===== src/rtl/pwm_seq_pkg.sv =====
// pwm_seq_pkg: shared types and constants for the PWM sequencer.
// Latency: n/a (declarations only).
// Backpressure: n/a.
package pwm_seq_pkg;

   // Field widths of a stored table entry; the sequencer's W / RPT_W must match these.
   localparam int SEQ_W     = 16;
   localparam int SEQ_RPT_W = 8;

   typedef enum logic [2:0] {
      IDLE     = 3'd0,
      INIT_TOP = 3'd1,
      INIT_CMP = 3'd2,
      INIT_CNT = 3'd3,
      RUN      = 3'd4,
      UPD_TOP  = 3'd5
   } state_e;

   // Load-bus select codes understood by the PWM counter.
   localparam logic [1:0] SEL_NONE = 2'b00;
   localparam logic [1:0] SEL_CMP  = 2'b01;
   localparam logic [1:0] SEL_TOP  = 2'b10;
   localparam logic [1:0] SEL_CNT  = 2'b11;

   typedef struct packed {
      logic [SEQ_W-1:0]     top;
      logic [SEQ_W-1:0]     cmp;
      logic [SEQ_RPT_W-1:0] rpt;
   } seq_entry_t;

   // A stored repeat count of zero still plays the entry for one period.
   function automatic logic [SEQ_RPT_W-1:0] rpt_fix(input logic [SEQ_RPT_W-1:0] r);
      return (r == '0) ? SEQ_RPT_W'(1) : r;
   endfunction

endpackage


===== src/rtl/pwm_seq_table.sv =====
// pwm_seq_table: DEPTH-entry register file holding the sequencer's (top, cmp, rpt) table.
// Latency: writes land at the clock edge; reads are combinational (same-cycle read sees old data).
// Backpressure: none; a write is accepted every cycle.
module pwm_seq_table
   import pwm_seq_pkg::*;
#(
   parameter int DEPTH = 8
) (
   input  logic                       clk,
   input  logic                       rst_n,
   input  logic                       we,
   input  logic [$clog2(DEPTH)-1:0]   waddr,
   input  seq_entry_t                 wdat,
   input  logic [$clog2(DEPTH)-1:0]   raddr,
   output seq_entry_t                 rdat
);

   seq_entry_t mem [DEPTH];

   // Storage: cleared on reset so an unprogrammed entry reads as all zero.
   always_ff @(posedge clk) begin
      if (!rst_n) begin
         for (int i = 0; i < DEPTH; i++) begin
            mem[i] <= '0;
         end
      end else if (we) begin
         mem[waddr] <= wdat;
      end
   end

   assign rdat = mem[raddr];

endmodule


===== src/rtl/pwm_seq_ctrl.sv =====
// pwm_seq_ctrl: walks a (top, cmp, repeat) table and reprograms the PWM counter only at period wraps.
// Latency: 3 cycles from start to the first PWM period; entry changes issue on the wrap cycle.
// Backpressure: none; stop is deferred to the next wrap and start is ignored while busy.
// Optional build macro: PWM_SEQ_PERIOD_CNT_EN adds the period_cnt output.
module pwm_seq_ctrl
   import pwm_seq_pkg::*;
#(
   parameter int W     = SEQ_W,
   parameter int DEPTH = 8,
   parameter int RPT_W = SEQ_RPT_W
) (
   input  logic                       clk,
   input  logic                       rst_n,
   input  logic                       cfg_we,
   input  logic [$clog2(DEPTH)-1:0]   cfg_addr,
   input  logic [W-1:0]               cfg_top,
   input  logic [W-1:0]               cfg_cmp,
   input  logic [RPT_W-1:0]           cfg_rpt,
   input  logic [$clog2(DEPTH):0]     seq_len,
   input  logic                       loop,
   input  logic                       start,
   input  logic                       stop,
   input  logic [W-1:0]               pwm_cnt,
   output logic [W-1:0]               pwm_d,
   output logic [1:0]                 pwm_sel,
   output logic                       busy,
   output logic [$clog2(DEPTH)-1:0]   idx,
   output logic                       done
`ifdef PWM_SEQ_PERIOD_CNT_EN
   ,
   output logic [31:0]                period_cnt
`endif
);

   localparam int AW = $clog2(DEPTH);

   state_e           state;
   logic [W-1:0]     cur_top;
   logic [W-1:0]     cur_cmp;
   logic [RPT_W-1:0] rpt_left;
   logic [AW:0]      len_q;
   logic             loop_q;
   logic             stop_pend;

   seq_entry_t       wr_ent;
   seq_entry_t       rd_ent;
   logic [AW-1:0]    rd_addr;
   logic [AW-1:0]    nxt_idx;
   logic [AW:0]      idx_inc;
   logic [AW:0]      len_clamped;
   logic             start_ok;
   logic             wrap;
   logic             last_ent;
   logic             last_rpt;
   logic             park;

   assign wr_ent = '{top: cfg_top, cmp: cfg_cmp, rpt: cfg_rpt};

   pwm_seq_table #(
      .DEPTH (DEPTH)
   ) u_table (
      .clk   (clk),
      .rst_n (rst_n),
      .we    (cfg_we),
      .waddr (cfg_addr),
      .wdat  (wr_ent),
      .raddr (rd_addr),
      .rdat  (rd_ent)
   );

   // Index arithmetic is one bit wider than idx so idx+1 can be compared against len directly.
   assign idx_inc     = {1'b0, idx} + (AW+1)'(1);
   assign last_ent    = (idx_inc == len_q);
   assign nxt_idx     = last_ent ? '0 : idx_inc[AW-1:0];
   // IDLE prefetches entry 0 for the start; otherwise the port looks one entry ahead.
   assign rd_addr     = (state == IDLE) ? '0 : nxt_idx;
   assign len_clamped = (seq_len > (AW+1)'(DEPTH)) ? (AW+1)'(DEPTH) : seq_len;

   assign start_ok = (state == IDLE) && start && (seq_len != '0);
   // Equality only: if a new top lands below cnt the counter self-clears, and the next wrap is seen normally.
   assign wrap     = (pwm_cnt == cur_top);
   assign last_rpt = (rpt_left == RPT_W'(1));
   assign park     = stop_pend || (last_rpt && last_ent && !loop_q);
   assign busy     = (state != IDLE);

   // Load-bus drive: a function of state, the current entry and the fed-back counter value.
   always_comb begin
      pwm_sel = SEL_NONE;
      pwm_d   = '0;
      case (state)
         INIT_TOP: begin
            pwm_sel = SEL_TOP;
            pwm_d   = cur_top;
         end
         INIT_CMP: begin
            pwm_sel = SEL_CMP;
            pwm_d   = cur_cmp;
         end
         INIT_CNT: begin
            pwm_sel = SEL_CNT;
            pwm_d   = '0;
         end
         RUN: begin
            if (wrap) begin
               if (park) begin
                  // Compare of zero holds the PWM output low once the sequence is over.
                  pwm_sel = SEL_CMP;
                  pwm_d   = '0;
               end else if (rpt_left > RPT_W'(1)) begin
                  pwm_sel = SEL_NONE;
               end else begin
                  // New cmp goes in on the wrap so it governs cnt=0 of the next period.
                  pwm_sel = SEL_CMP;
                  pwm_d   = rd_ent.cmp;
               end
            end
         end
         UPD_TOP: begin
            pwm_sel = SEL_TOP;
            pwm_d   = cur_top;
         end
         default: begin
            pwm_sel = SEL_NONE;
            pwm_d   = '0;
         end
      endcase
   end

   // Sequencer FSM: start/init loads, repeat counting, entry advance and graceful park.
   always_ff @(posedge clk) begin
      if (!rst_n) begin
         state     <= IDLE;
         cur_top   <= '0;
         cur_cmp   <= '0;
         rpt_left  <= '0;
         len_q     <= '0;
         loop_q    <= 1'b0;
         idx       <= '0;
         done      <= 1'b0;
         stop_pend <= 1'b0;
      end else begin
         done <= 1'b0;
         // A stop anywhere outside IDLE is remembered until the next wrap.
         if (stop && (state != IDLE)) begin
            stop_pend <= 1'b1;
         end
         case (state)
            IDLE: begin
               if (start_ok) begin
                  cur_top   <= rd_ent.top;
                  cur_cmp   <= rd_ent.cmp;
                  rpt_left  <= rpt_fix(rd_ent.rpt);
                  len_q     <= len_clamped;
                  loop_q    <= loop;
                  idx       <= '0;
                  stop_pend <= 1'b0;
                  state     <= INIT_TOP;
               end
            end
            INIT_TOP: state <= INIT_CMP;
            INIT_CMP: state <= INIT_CNT;
            INIT_CNT: state <= RUN;
            RUN: begin
               if (wrap) begin
                  if (park) begin
                     stop_pend <= 1'b0;
                     done      <= 1'b1;
                     state     <= IDLE;
                  end else if (rpt_left > RPT_W'(1)) begin
                     rpt_left <= rpt_left - RPT_W'(1);
                  end else begin
                     cur_top  <= rd_ent.top;
                     cur_cmp  <= rd_ent.cmp;
                     rpt_left <= rpt_fix(rd_ent.rpt);
                     idx      <= nxt_idx;
                     state    <= UPD_TOP;
                  end
               end
            end
            UPD_TOP: state <= RUN;
            default: state <= IDLE;
         endcase
      end
   end

`ifdef PWM_SEQ_PERIOD_CNT_EN
   // Period counter: counts every RUN wrap (the parking one too), saturating, restarted by each start.
   always_ff @(posedge clk) begin
      if (!rst_n) begin
         period_cnt <= '0;
      end else if (start_ok) begin
         period_cnt <= '0;
      end else if ((state == RUN) && wrap && (period_cnt != '1)) begin
         period_cnt <= period_cnt + 32'd1;
      end
   end
`endif

endmodule


===== config.mk =====
export PLATFORM = ihp-sg13g2
export DESIGN_NAME = pwm_seq_ctrl
export DESIGN_NICKNAME = d
export VERILOG_FILES = /design/src/rtl/pwm_seq_pkg.sv /design/src/rtl/pwm_seq_table.sv /design/src/rtl/pwm_seq_ctrl.sv
export SDC_FILE = /design/constraint.sdc
export NUM_CORES = 1
export LEC_CHECK = 0
export BUFFER_PORTS_ARGS = -buffer_cell sg13g2_buf_2
export CAP_MARGIN = 40
export CORE_MARGIN = 20
export CORE_UTILIZATION = 61
export CTS_CLUSTER_DIAMETER = 30
export DETAILED_ROUTE_END_ITERATION = 8
export PLACE_DENSITY_LB_ADDON = 0.3
export SLEW_MARGIN = 20
export SYNTH_ARGS = -nofsm -noshare
export SYNTH_HDL_FRONTEND = slang
export SYNTH_SLANG_ARGS = --single-unit

===== constraint.sdc =====
create_clock -name clk -period 2.81 [get_ports clk]
set_clock_uncertainty 0.1 [all_clocks]
set_input_delay 0.562 -clock clk [delete_from_list [all_inputs] [get_ports clk]]
set_output_delay 0.562 -clock clk [all_outputs]
set_load 0.05 [all_outputs]

After elaboration in Yosys (flattened, before gate mapping)
Memory sizes are Yosys's and may differ from the RTL's.
Index checks and enable logic that the tools add are counted.
Widths: inputs -> output; s select.
{"block": "op_classes", "n_addsub": 2, "order_cmp": 2, "eq_ne": 13, "n_mux": 50, "n_reduce_logical": 20}
{"cell": "$mux 16", "n": 11}
{"cell": "$pmux 16 s2", "n": 2}
{"cell": "$pmux 16 s3", "n": 1}
{"cell": "$mux 40", "n": 1}
{"cell": "$mux 8", "n": 5}
{"cell": "$reduce_or 40->1", "n": 1}
{"cell": "$mux 3", "n": 11}
{"cell": "$eq 16x16->1", "n": 1}
{"cell": "$pmux 8 s2", "n": 1}
{"cell": "$pmux 3 s5", "n": 1}
{"cell": "$mux 1", "n": 13}
{"cell": "$eq 8x1->1 const B", "n": 1}
{"cell": "$gt 8x1->1 const B", "n": 1}
{"cell": "$logic_not 8->1", "n": 1}
{"cell": "$ne 2x2->1 const B", "n": 4}
{"cell": "$pmux 2 s4", "n": 1}
{"cell": "$sub 8x1->8 const B", "n": 1}
{"cell": "$eq 3x2->1 const B", "n": 2}
{"cell": "$eq 3x3->1 const B", "n": 2}
{"cell": "$pmux 3 s2", "n": 1}
{"cell": "$reduce_and 3->1", "n": 2}
{"cell": "$logic_and 1x1->1", "n": 5}
{"cell": "$reduce_and 5->1", "n": 1}
{"cell": "$add 3x1->4 const B", "n": 1}
{"cell": "other kinds (15)", "n": 16}
{"block": "word_totals", "regBits": 53, "ram_bits": 320, "input_bits": 69, "out_inout_bits": 23, "word_cells": 97, "memories": 1}
{"memory": "u_table.mem", "depth": 8, "word_bits": 40, "read_ports": 1, "rd_ports_with_merged_regs": 0, "write_ports": 8, "line_no": "pwm_seq_table.sv:18", "source": "seq_entry_t mem [DEPTH];"}

Depth between registers and ports, before layout
Gate-level depths: netlist of run 1.
An unclocked memory read counts as a cell.
{"block": "depth", "ltp_word": 11, "ltp_mapped": 16, "depth_no_buf": 10}

Cells and area by module
A second synthesis of run 1 with hierarchy kept.
{"block": "hier_totals", "cells_unflattened": 1624, "hier_area_um2": 35320.3}
{"module": "pwm_seq_table", "n_inst": 1, "cells_per_inst": 1228, "area_per_inst_um2": 29462.2, "seq_area_each_um2": 15676.4}
{"module": "pwm_seq_ctrl", "n_inst": 1, "cells_per_inst": 396, "area_per_inst_um2": 5858.1, "seq_area_each_um2": 2596.4}

Worst setup path after synthesis of run 1
OpenSTA, ideal clock, no wires.
{"block": "synth_timing", "kind": "flip-flop to output port", "from": "register idx[2]", "to": "output pwm_d[10]", "arrival_ns": 1.952, "t_required_ns": 2.148, "slack_ns": 0.196, "stages_incl_launch_ff": 12, "path_buffers": 3, "path_cell_list": "dfrbpq_1 > xor2_1 > or3_2 > a221oi_1 > buf_8 > a21o_1 > buf_8 > buf_8 > mux2_1 > mux4_1 > nand2_1 > nand2_1"}
{"block": "synth_between", "elab_chain_len": 9, "elab_cells_between_ends": 12, "cone_classes": "add/sub (1); eq/ne (1); mux (6); reduce/logical (3); memory (1)"}
{"element": "from (decl)", "line_no": "pwm_seq_ctrl.sv:27", "source": "output logic [$clog2(DEPTH)-1:0] idx,"}
{"element": "from (signal assigned)", "line_no": "pwm_seq_ctrl.sv:175", "source": "idx <= nxt_idx;"}
{"element": "$add 3x1->4 (*)", "line_no": "pwm_seq_ctrl.sv:72", "source": "assign idx_inc = {1'b0, idx} + (AW+1)'(1);"}
{"element": "$eq 4x4->1", "line_no": "pwm_seq_ctrl.sv:73", "source": "assign last_ent = (idx_inc == len_q);"}
{"element": "$mux 3", "line_no": "pwm_seq_ctrl.sv:74", "source": "assign nxt_idx = last_ent ? '0 : idx_inc[AW-1:0];"}
{"element": "$mux 3", "line_no": "pwm_seq_ctrl.sv:76", "source": "assign rd_addr = (state == IDLE) ? '0 : nxt_idx;"}
{"element": "$mem_v2 8x40"}
{"element": "$mux 16", "line_no": "pwm_seq_ctrl.sv:109", "source": "end else if (rpt_left > RPT_W'(1)) begin"}
{"element": "$mux 16 (*)", "line_no": "pwm_seq_ctrl.sv:105", "source": "if (park) begin"}
{"element": "$mux 16 (*)", "line_no": "pwm_seq_ctrl.sv:104", "source": "if (wrap) begin"}
{"element": "$pmux 16 s3 (*)", "line_no": "pwm_seq_ctrl.sv:90", "source": "case (state)"}
{"element": "to (decl)", "line_no": "pwm_seq_ctrl.sv:24", "source": "output logic [W-1:0] pwm_d,"}
Mark *: on every way between the ends. The rest lies on a longest branch, timed or not.

Worst setup path in the final report of run 1
{"block": "layout_timing", "from": "register idx[2]", "to": "output pwm_d[0]"}
Same word-level chain as after synthesis.

==> results.rst, run 1 <==
.. list-table::
   :header-rows: 1

   * - Metric
     - Value
   * - Count of final setup violators
     - 16
   * - Placed Instances
     - roughly 2900
   * - Share of cells above drive strength 1
     - 0.123
   * - Clock Tree Buf Depth
     - 3
   * - Internal Dissipation
     - 15.5 mW
   * - Top FF cell, synth
     - sg13g2_dfrbpq_1
   * - Clock power share
     - 0.482
   * - N_taps
     - 0
   * - Fraction of power consumed by sequential logic
     - 0.385
   * - Clock Sinks
     - around 370
   * - Worst rel slew slack
     - 0.786
   * - Violated checks
     - fanout limit, setup timing
   * - Length of routed wiring on Metal2
     - about 45000 um
   * - Nature of the critical path endpoint
     - primary output
   * - Final critical-path share of the clock period
     - 1.06
   * - Chip width
     - 284 um
   * - Port Buffer Count
     - 91
   * - Initial core utilization
     - 0.628
   * - Reg clk slew, reported paths
     - around 0.020 ns
   * - Weighted congestion reported at the end of routability-driven placement
     - between 0.4 and 0.5
   * - TritonCTS clock tree
     - done
   * - Post-route antenna net violation count
     - 0
   * - Required time reported for the critical path endpoint
     - 2.15 ns
   * - Achievable clock frequency
     - ~0.33 GHz
   * - Sequential fraction of the synthesis area
     - 0.501
   * - Hold violation total from the final report
     - 0
   * - Antenna Diode Count
     - 0
   * - Grt ovf
     - 0
   * - Power per standard cell area
     - around 420 nW/um2
   * - H-tree depth
     - 4
   * - Startpoint Class
     - register
   * - Routed length on Metal3
     - 36600 um
   * - Slew at the pin closest to its max-slew limit
     - ~0.54 ns
   * - Metal4 wire len
     - 13100 um
   * - Maximum fanout encountered on the critical timing path
     - 8
   * - Insertion delay of the later-clocked pin in the worst-skew pair
     - roughly 0.42 ns
   * - I/O pin count
     - 92
   * - Number of global-route vias before repair
     - ~19000
   * - Number of warning messages in the yosys log
     - 1
   * - Die area
     - approximately 80000 um2
   * - Share of total power in combinational logic
     - 0.133
   * - Global-route wire length before repair
     - between 100000 and 150000 um
   * - Synthesized area divided by synthesized cell count
     - 15.4 um2
   * - Total half-perimeter wirelength after legalization and detailed placement
     - just under 60000 um
   * - Max_cap viols
     - 0
   * - Data arrival, critical path
     - between 2 and 2.5 ns
   * - Number of nets in the final layout
     - approximately 3100
   * - Path category of the worst min-delay check
     - register to register
   * - Switching power summed over all nets
     - about 4.4 mW
   * - Fillcell total
     - approximately 1900
   * - Number of antenna violations at the first check in global routing
     - 0
   * - Sw frac
     - 0.221
   * - Number of standard cells in the final layout excluding fillers
     - roughly 3100
   * - Flip-flop and latch count after synthesis
     - between 300 and 400
   * - Tmin final
     - between 2 and 3 ns
   * - Die boundary height
     - about 280 um
   * - Most common cell after layout, fill and taps aside
     - sg13g2_nand2_1
   * - Status
     - complete, but fails checks
   * - Total Routed Length
     - 95600 um
   * - Highest-count cells in the layout ignoring fill and taps
     - 606 x sg13g2_nand2_1, 463 x sg13g2_o21ai_1, 373 x sg13g2_tiehi
   * - Worst-case setup margin in the final layout
     - -0.179 ns
   * - First-pass detailed-route iteration total
     - 7
   * - Cell area after synthesis
     - 36500 um2
   * - Static leakage power
     - ~1100 nW
   * - Number of buffers created by CTS
     - 118
   * - Highest metal layer used by the detailed router
     - Metal5
   * - Largest net degree at the start of global routing
     - 17
   * - Layout Area Growth over Synthesis
     - 30.8%
   * - Row cnt
     - 63
   * - Count of routing violations after the opening detailed-route iteration
     - approximately 2000
   * - Final Cell Area
     - about 48000 um2
   * - Average vias per placed instance
     - roughly 6.5
   * - Via count
     - 20500
   * - Unrepaired setup endpoints after global routing
     - yes
   * - DP Area
     - between 30000 and 40000 um2
   * - Number of max-slew violations in the final report
     - 0
   * - Cell chosen for the clock root
     - sg13g2_buf_8
   * - Wire length per cell
     - between 30 and 40 um
   * - Total of hold buffers inserted after clock tree synthesis
     - 0
   * - Worst voltage drop across the vdd grid
     - between 0.01 and 0.015 V
   * - Post-Synthesis Cells
     - 2365
   * - Global-route usage over all layers
     - 0.147
   * - Number of different library cells in the post-synthesis netlist
     - 36
   * - Final routed DRC violation total
     - 0
   * - Number of max-fanout violations in the final report
     - 1
   * - Worst setup path class
     - register to primary output
   * - Standard cell core area
     - 58100 um2
-- worst paths after layout --
kind	startpoint	to	slack (ns)	depth (start not counted)
setup reg to reg	idx[2]	cur_top[12]	0.11	15
hold reg to reg	u_table.mem[1][14]	u_table.mem[1][14]	0.19	2
hold / removal	u_table.mem[1][14]	u_table.mem[1][14]	0.19	2
setup / recovery	idx[2]	pwm_d[0]	-0.18	14
-- repair_timing --
| item | 4_1_cts | 5_1_grt |
|---|---|---|
| endpoints found under the setup margin | 16 | 17 |
| pin swaps | 20 | 12 |
| resized for setup | 118 | 31 |
| setup buffers | 39 | 10 |
-- power by group through the flow --
stage               Sequential [mW]  Combinational, mW  Clock (mW)
floorplan                      7.62               1.86           0
global placement               7.67               2.29           0
detailed placement             7.68               2.35           0
CTS                            7.64               2.47        9.50
global route                   7.66               2.80        9.79
finish                         7.65               2.63        9.57
-- cell usage after synthesis (2+ instances only) --
cell	instances	area share
sg13g2_nand3_1	68	0.017
sg13g2_nand3b_1	18	0.0063
sg13g2_nand2_2	2	0.00060
sg13g2_nand4_1	8	0.0024
sg13g2_mux4_1	31	0.032
sg13g2_or3_1	2	0.00070
sg13g2_a21oi_1	46	0.011
sg13g2_a22oi_1	38	0.011
sg13g2_o21ai_1	463	0.12
sg13g2_or2_1	25	0.0062
sg13g2_nand2b_1	50	0.012
sg13g2_a21o_1	7	0.0024
sg13g2_dfrbpq_1	373	0.50
sg13g2_buf_4	26	0.010
sg13g2_buf_2	29	0.0072
sg13g2_a221oi_1	29	0.012
sg13g2_mux2_1	31	0.015
sg13g2_and4_1	2	0.00080
sg13g2_nand2_1	632	0.13
sg13g2_nor2_1	62	0.012
sg13g2_nor4_1	8	0.0024
sg13g2_xnor2_1	4	0.0016
sg13g2_inv_1	97	0.014
sg13g2_nor2b_1	7	0.0017
sg13g2_and2_1	47	0.012
sg13g2_buf_1	185	0.037
sg13g2_nor3_1	34	0.0085
sg13g2_xor2_1	19	0.0076
sg13g2_buf_8	15	0.0097
-- routing by layer --
layer   global-route usage  vias to the layer above
Metal5            0.000297                        -
Metal4              0.0285                       48
Metal3               0.203                     1743
Metal2               0.380                     9395
Metal1                   -                     9274
-- worst max-delay path: stages (launching register included) --
cell and delay [ns]:
sg13g2_dfrbpq_2 0.20, sg13g2_xor2_1 0.13, sg13g2_a221oi_1 0.26, sg13g2_nand2_2 0.14, sg13g2_buf_1 0.11, sg13g2_a21oi_2 0.09, sg13g2_buf_8 0.13, sg13g2_buf_1 0.10
sg13g2_buf_8 0.09, sg13g2_o21ai_1 0.08, sg13g2_o21ai_1 0.08, sg13g2_mux4_1 0.21, sg13g2_nand2_1 0.08, sg13g2_nand2_1 0.09, sg13g2_buf_8 0.12
-- flip-flops by register name, indices dropped and copies added (netlist names) --
register     flops
cur_cmp         16
cur_top         16
done             1
idx              3
len_q            4
loop_q           1
rpt_left         8
state            3
stop_pend        1
u_table.mem    320
-- kinds of logic (layout without fill, tap and decap cells) --
family / count (synthesis) / after routing / synth area share
AO/OA/AOI/OAI: 583 / 583 / 0.152
flip-flops: 373 / 373 / 0.501
AND/OR/NAND/NOR: 970 / 970 / 0.211
buffers and inverters: 353 / 741 / 0.0788
XOR/XNOR: 23 / 23 / 0.00916
multiplexers: 62 / 62 / 0.0478
other: 1 / 373 / 0.000199
-- layout make-up --
| class | count | area (um2) | area share |
|---|---|---|---|
| tie | 373 | 2710 | 0.0568 |
| timing repair buffer | 441 | 4200 | 0.0881 |
| inverter | 98 | 535 | 0.0112 |
| clock buffer | 140 | 6090 | 0.128 |
| multi-input combinational | 1638 | 15400 | 0.324 |
| clock inverter | 62 | 417 | 0.00875 |
| sequential | 373 | 18300 | 0.384 |
-- per-stage QoR --
| step | hold WS, ns | total power [mW] | setup TNS, ns | utilization | setup WS (ns) |
|---|---|---|---|---|---|
| finish | 0.189 | 19.8 | -1.32 | 0.821 | -0.179 |
| global route | 0.201 | 20.3 | -3.55 | 0.821 | -0.290 |
| CTS | 0.186 | 19.6 | -0.0965 | 0.817 | -0.0216 |
| detailed placement | 0.180 | 10.0 | 0 | 0.688 | 0.00675 |
| global placement | 0.176 | 9.96 | 0 | 0.688 | 0.0496 |
| floorplan | 0.165 | 9.48 | 0 | - | 0.196 |
No activity file was read; power rests on OpenSTA's default activity.
==> inputs of run 2 (changes only) <==
- BUFFER_PORTS_ARGS: -buffer_cell sg13g2_buf_2 -> -buffer_cell sg13g2_buf_4
==> run 2 against run 1 <==
Compared with the run above:
- the flow still finishes with violations (fanout limit, setup timing)
- register-to-register slack worse by 0.02 ns
- first-iteration DRC count rose by 28%
- combinational power grew 10%
- sequential share of layout area down 1.2 points
- sequential cell count is the same
- count of clock-buffer cells in the layout is 21 higher
- via count rose by 7.4%
- final area up 3.1%
- clock power is 9.7% higher
- largest cell class unchanged
- largest power group unchanged
==> results.rst, run 2 (synthesis results as in run 1) <==
.. list-table::
   :header-rows: 1

   * - Metric
     - Value
   * - Status
     - complete, but fails checks
   * - Violated checks
     - fanout limit, setup timing
   * - Final Cell Area
     - 49200 um2 (+3.1%)
   * - Most common cell after layout, fill and taps aside
     - sg13g2_nand2_1
   * - Max FFs per register
     - 320 (unchanged)
   * - Pre-CTS WS
     - 0.0923 ns (+0.0856 ns)
   * - Highest-count cells in the layout ignoring fill and taps
     - 597 x sg13g2_nand2_1, 463 x sg13g2_o21ai_1, 373 x sg13g2_tiehi
   * - Row cnt
     - 63 (unchanged)
   * - Standard cell core area
     - 58100 um2 (unchanged)
   * - Cell chosen for the clock root
     - sg13g2_buf_8
   * - Worst hold slack after final layout
     - 0.189 ns (+0.000809 ns)
   * - Largest register by flop count
     - u_table.mem
   * - Average vias per placed instance
     - 6.95 (+6.1%)
   * - Final routed DRC violation total
     - 0 (unchanged)
   * - Wire length per cell
     - 36.0 um (+18%)
   * - H-tree depth
     - 4 (unchanged)
   * - Antenna Diode Count
     - 0 (unchanged)
   * - Global-route wire length before repair
     - 154000 um (+9.2%)
   * - Count of routing violations after the opening detailed-route iteration
     - 2511 (+28%)
   * - Die area
     - 80900 um2 (unchanged)
   * - Routed length on Metal3
     - 40900 um (+12%)
   * - Number of global-route vias before repair
     - 20100 (+4.2%)
   * - Number of nets in the final layout
     - 3140 (+0.90%)
   * - Weighted congestion reported at the end of routability-driven placement
     - 0.503 (+1.1%)
   * - Number of max-slew violations in the final report
     - 0 (unchanged)
   * - Clock Tree Buf Depth
     - 3 (unchanged)
   * - Total Routed Length
     - 114000 um (+19%)
   * - I/O pin count
     - 92 (unchanged)
   * - Share of cells above drive strength 1
     - 0.131 (+0.00833)
   * - Via count
     - 22000 (+7.4%)
   * - Chip width
     - 284 um (unchanged)
   * - Initial core utilization
     - 0.628 (unchanged)
   * - First-pass detailed-route iteration total
     - 7 (unchanged)
   * - Number of antenna violations at the first check in global routing
     - 0 (unchanged)
   * - Sum Neg Setup Slack
     - -3.36 ns (-2.03 ns)
   * - Worst rel slew slack
     - 0.767 (-0.0190)
   * - Final critical-path share of the clock period
     - 1.09 (+0.0313)
   * - Worst-case setup margin in the final layout
     - -0.267 ns (-0.0880 ns)
   * - Tmin final
     - 3.08 ns (+0.0880 ns)
   * - Post-route antenna net violation count
     - 0 (unchanged)
   * - Startpoint Class
     - register
   * - Data arrival, critical path
     - 2.41 ns (+0.08 ns)
   * - Required time reported for the critical path endpoint
     - 2.15 ns (about the same)
   * - Path category of the worst min-delay check
     - register to register
   * - Number of buffers created by CTS
     - 118 (unchanged)
   * - Length of routed wiring on Metal2
     - 49200 um (+8.2%)
   * - Achievable clock frequency
     - 0.325 GHz (-2.9%)
   * - Grt ovf
     - 0 (unchanged)
   * - Layout Area Growth over Synthesis
     - 34.9%
   * - N_taps
     - 0 (unchanged)
   * - DP Area
     - 40500 um2 (+1.3%)
   * - Worst setup path class
     - register to primary output
   * - Total of hold buffers inserted after clock tree synthesis
     - 0 (unchanged)
   * - Slew at the pin closest to its max-slew limit
     - 0.584 ns (+0.0476 ns)
   * - Nature of the critical path endpoint
     - primary output
   * - Largest net degree at the start of global routing
     - 17 (unchanged)
   * - Metal4 wire len
     - 22900 um (+75%)
   * - Die boundary height
     - 284 um (unchanged)
   * - Total half-perimeter wirelength after legalization and detailed placement
     - 59200 um (+0.75%)
   * - TritonCTS clock tree
     - done
   * - Port Buffer Count
     - 91 (unchanged)
   * - Worst voltage drop across the vdd grid
     - 0.0212 V (+70%)
   * - Max_cap viols
     - 0 (unchanged)
   * - Global-route usage over all layers
     - 0.164 (+0.0168)
   * - Unrepaired setup endpoints after global routing
     - yes
   * - Regs by FF count
     - u_table.mem x320, cur_cmp x16, cur_top x16
   * - Static leakage power
     - 1080 nW (-3.0%)
   * - Fillcell total
     - 1634 (-12%)
   * - Reg clk slew, reported paths
     - 0.02 ns (about the same)
   * - Hold violation total from the final report
     - 0 (unchanged)
   * - Count of final setup violators
     - 16 (unchanged)
   * - Maximum fanout encountered on the critical timing path
     - 8 (unchanged)
   * - Power per standard cell area
     - 428 nW/um2 (+2.9%)
   * - Number of max-fanout violations in the final report
     - 1 (unchanged)
   * - Insertion delay of the later-clocked pin in the worst-skew pair
     - 0.43 ns (about the same)
   * - Setup slack of the most critical reg-to-reg path
     - 0.09 ns (-0.02 ns)
   * - Clock Sinks
     - 373 (unchanged)
==> run 2: critical path, cell delays in order (launching register included) <==
cell,delay [ns]
sg13g2_dfrbpq_2,0.21
sg13g2_xor2_1,0.14
sg13g2_or3_2,0.21
sg13g2_a221oi_1,0.17
sg13g2_buf_2,0.13
sg13g2_a21oi_2,0.09
sg13g2_buf_8,0.12
sg13g2_buf_1,0.09
sg13g2_buf_8,0.09
sg13g2_o21ai_1,0.07
sg13g2_o21ai_1,0.15
sg13g2_mux4_1,0.28
sg13g2_nand2_2,0.07
sg13g2_nand2_2,0.07
sg13g2_buf_8,0.11
==> run 2: layer usage <==
metal / GRT usage / up-vias / share of wire
Metal5: 0 / - / 0.0067
Metal4: 0.0478 / 144 / 0.20
Metal3: 0.216 / 2426 / 0.36
Metal2: 0.421 / 10100 / 0.43
Metal1: - / 9350 / -
==> run 2: through the flow <==
step,util,instances,total power [mW]
finish,0.847,3163,21.0
floorplan,-,2737,9.48
global route,0.847,3163,21.4
CTS,0.838,3127,20.5
detailed placement,0.697,2872,10.1
global placement,0.697,2872,10.0
==> run 2: cell type report <==
cell class,instances,area [um2],share of cell area
clock buffer,161,6720,0.137
clock inverter,51,367,0.00745
inverter,98,535,0.0109
multi-input combinational,1638,15500,0.315
sequential,373,18300,0.372
tie,373,2710,0.0551
timing repair buffer,469,5090,0.103
==> run 2: worst paths after layout <==
| check | startpoint | endpoint | cells past startpoint |
|---|---|---|---|
| setup / recovery | len_q[2] | pwm_d[0] | 14 |
| hold / removal | u_table.mem[1][33] | u_table.mem[1][33] | 2 |
| setup reg to reg | len_q[2] | cur_top[3] | 16 |
| hold reg to reg | u_table.mem[1][33] | u_table.mem[1][33] | 2 |
==> run 2: where the power goes <==
part           internal, mW  switching (mW)  total, mW
clock                  7.68            2.81       10.5
sequential             7.52           0.143       7.66
combinational          1.06            1.85       2.90
==> run 2: repair_timing <==
| item | CTS | global route |
|---|---|---|
| gates resized for setup | 114 | 40 |
| pin swaps | 20 | 18 |
| endpoints found under the setup margin | 16 | 16 |
| setup buffers | 45 | 38 |
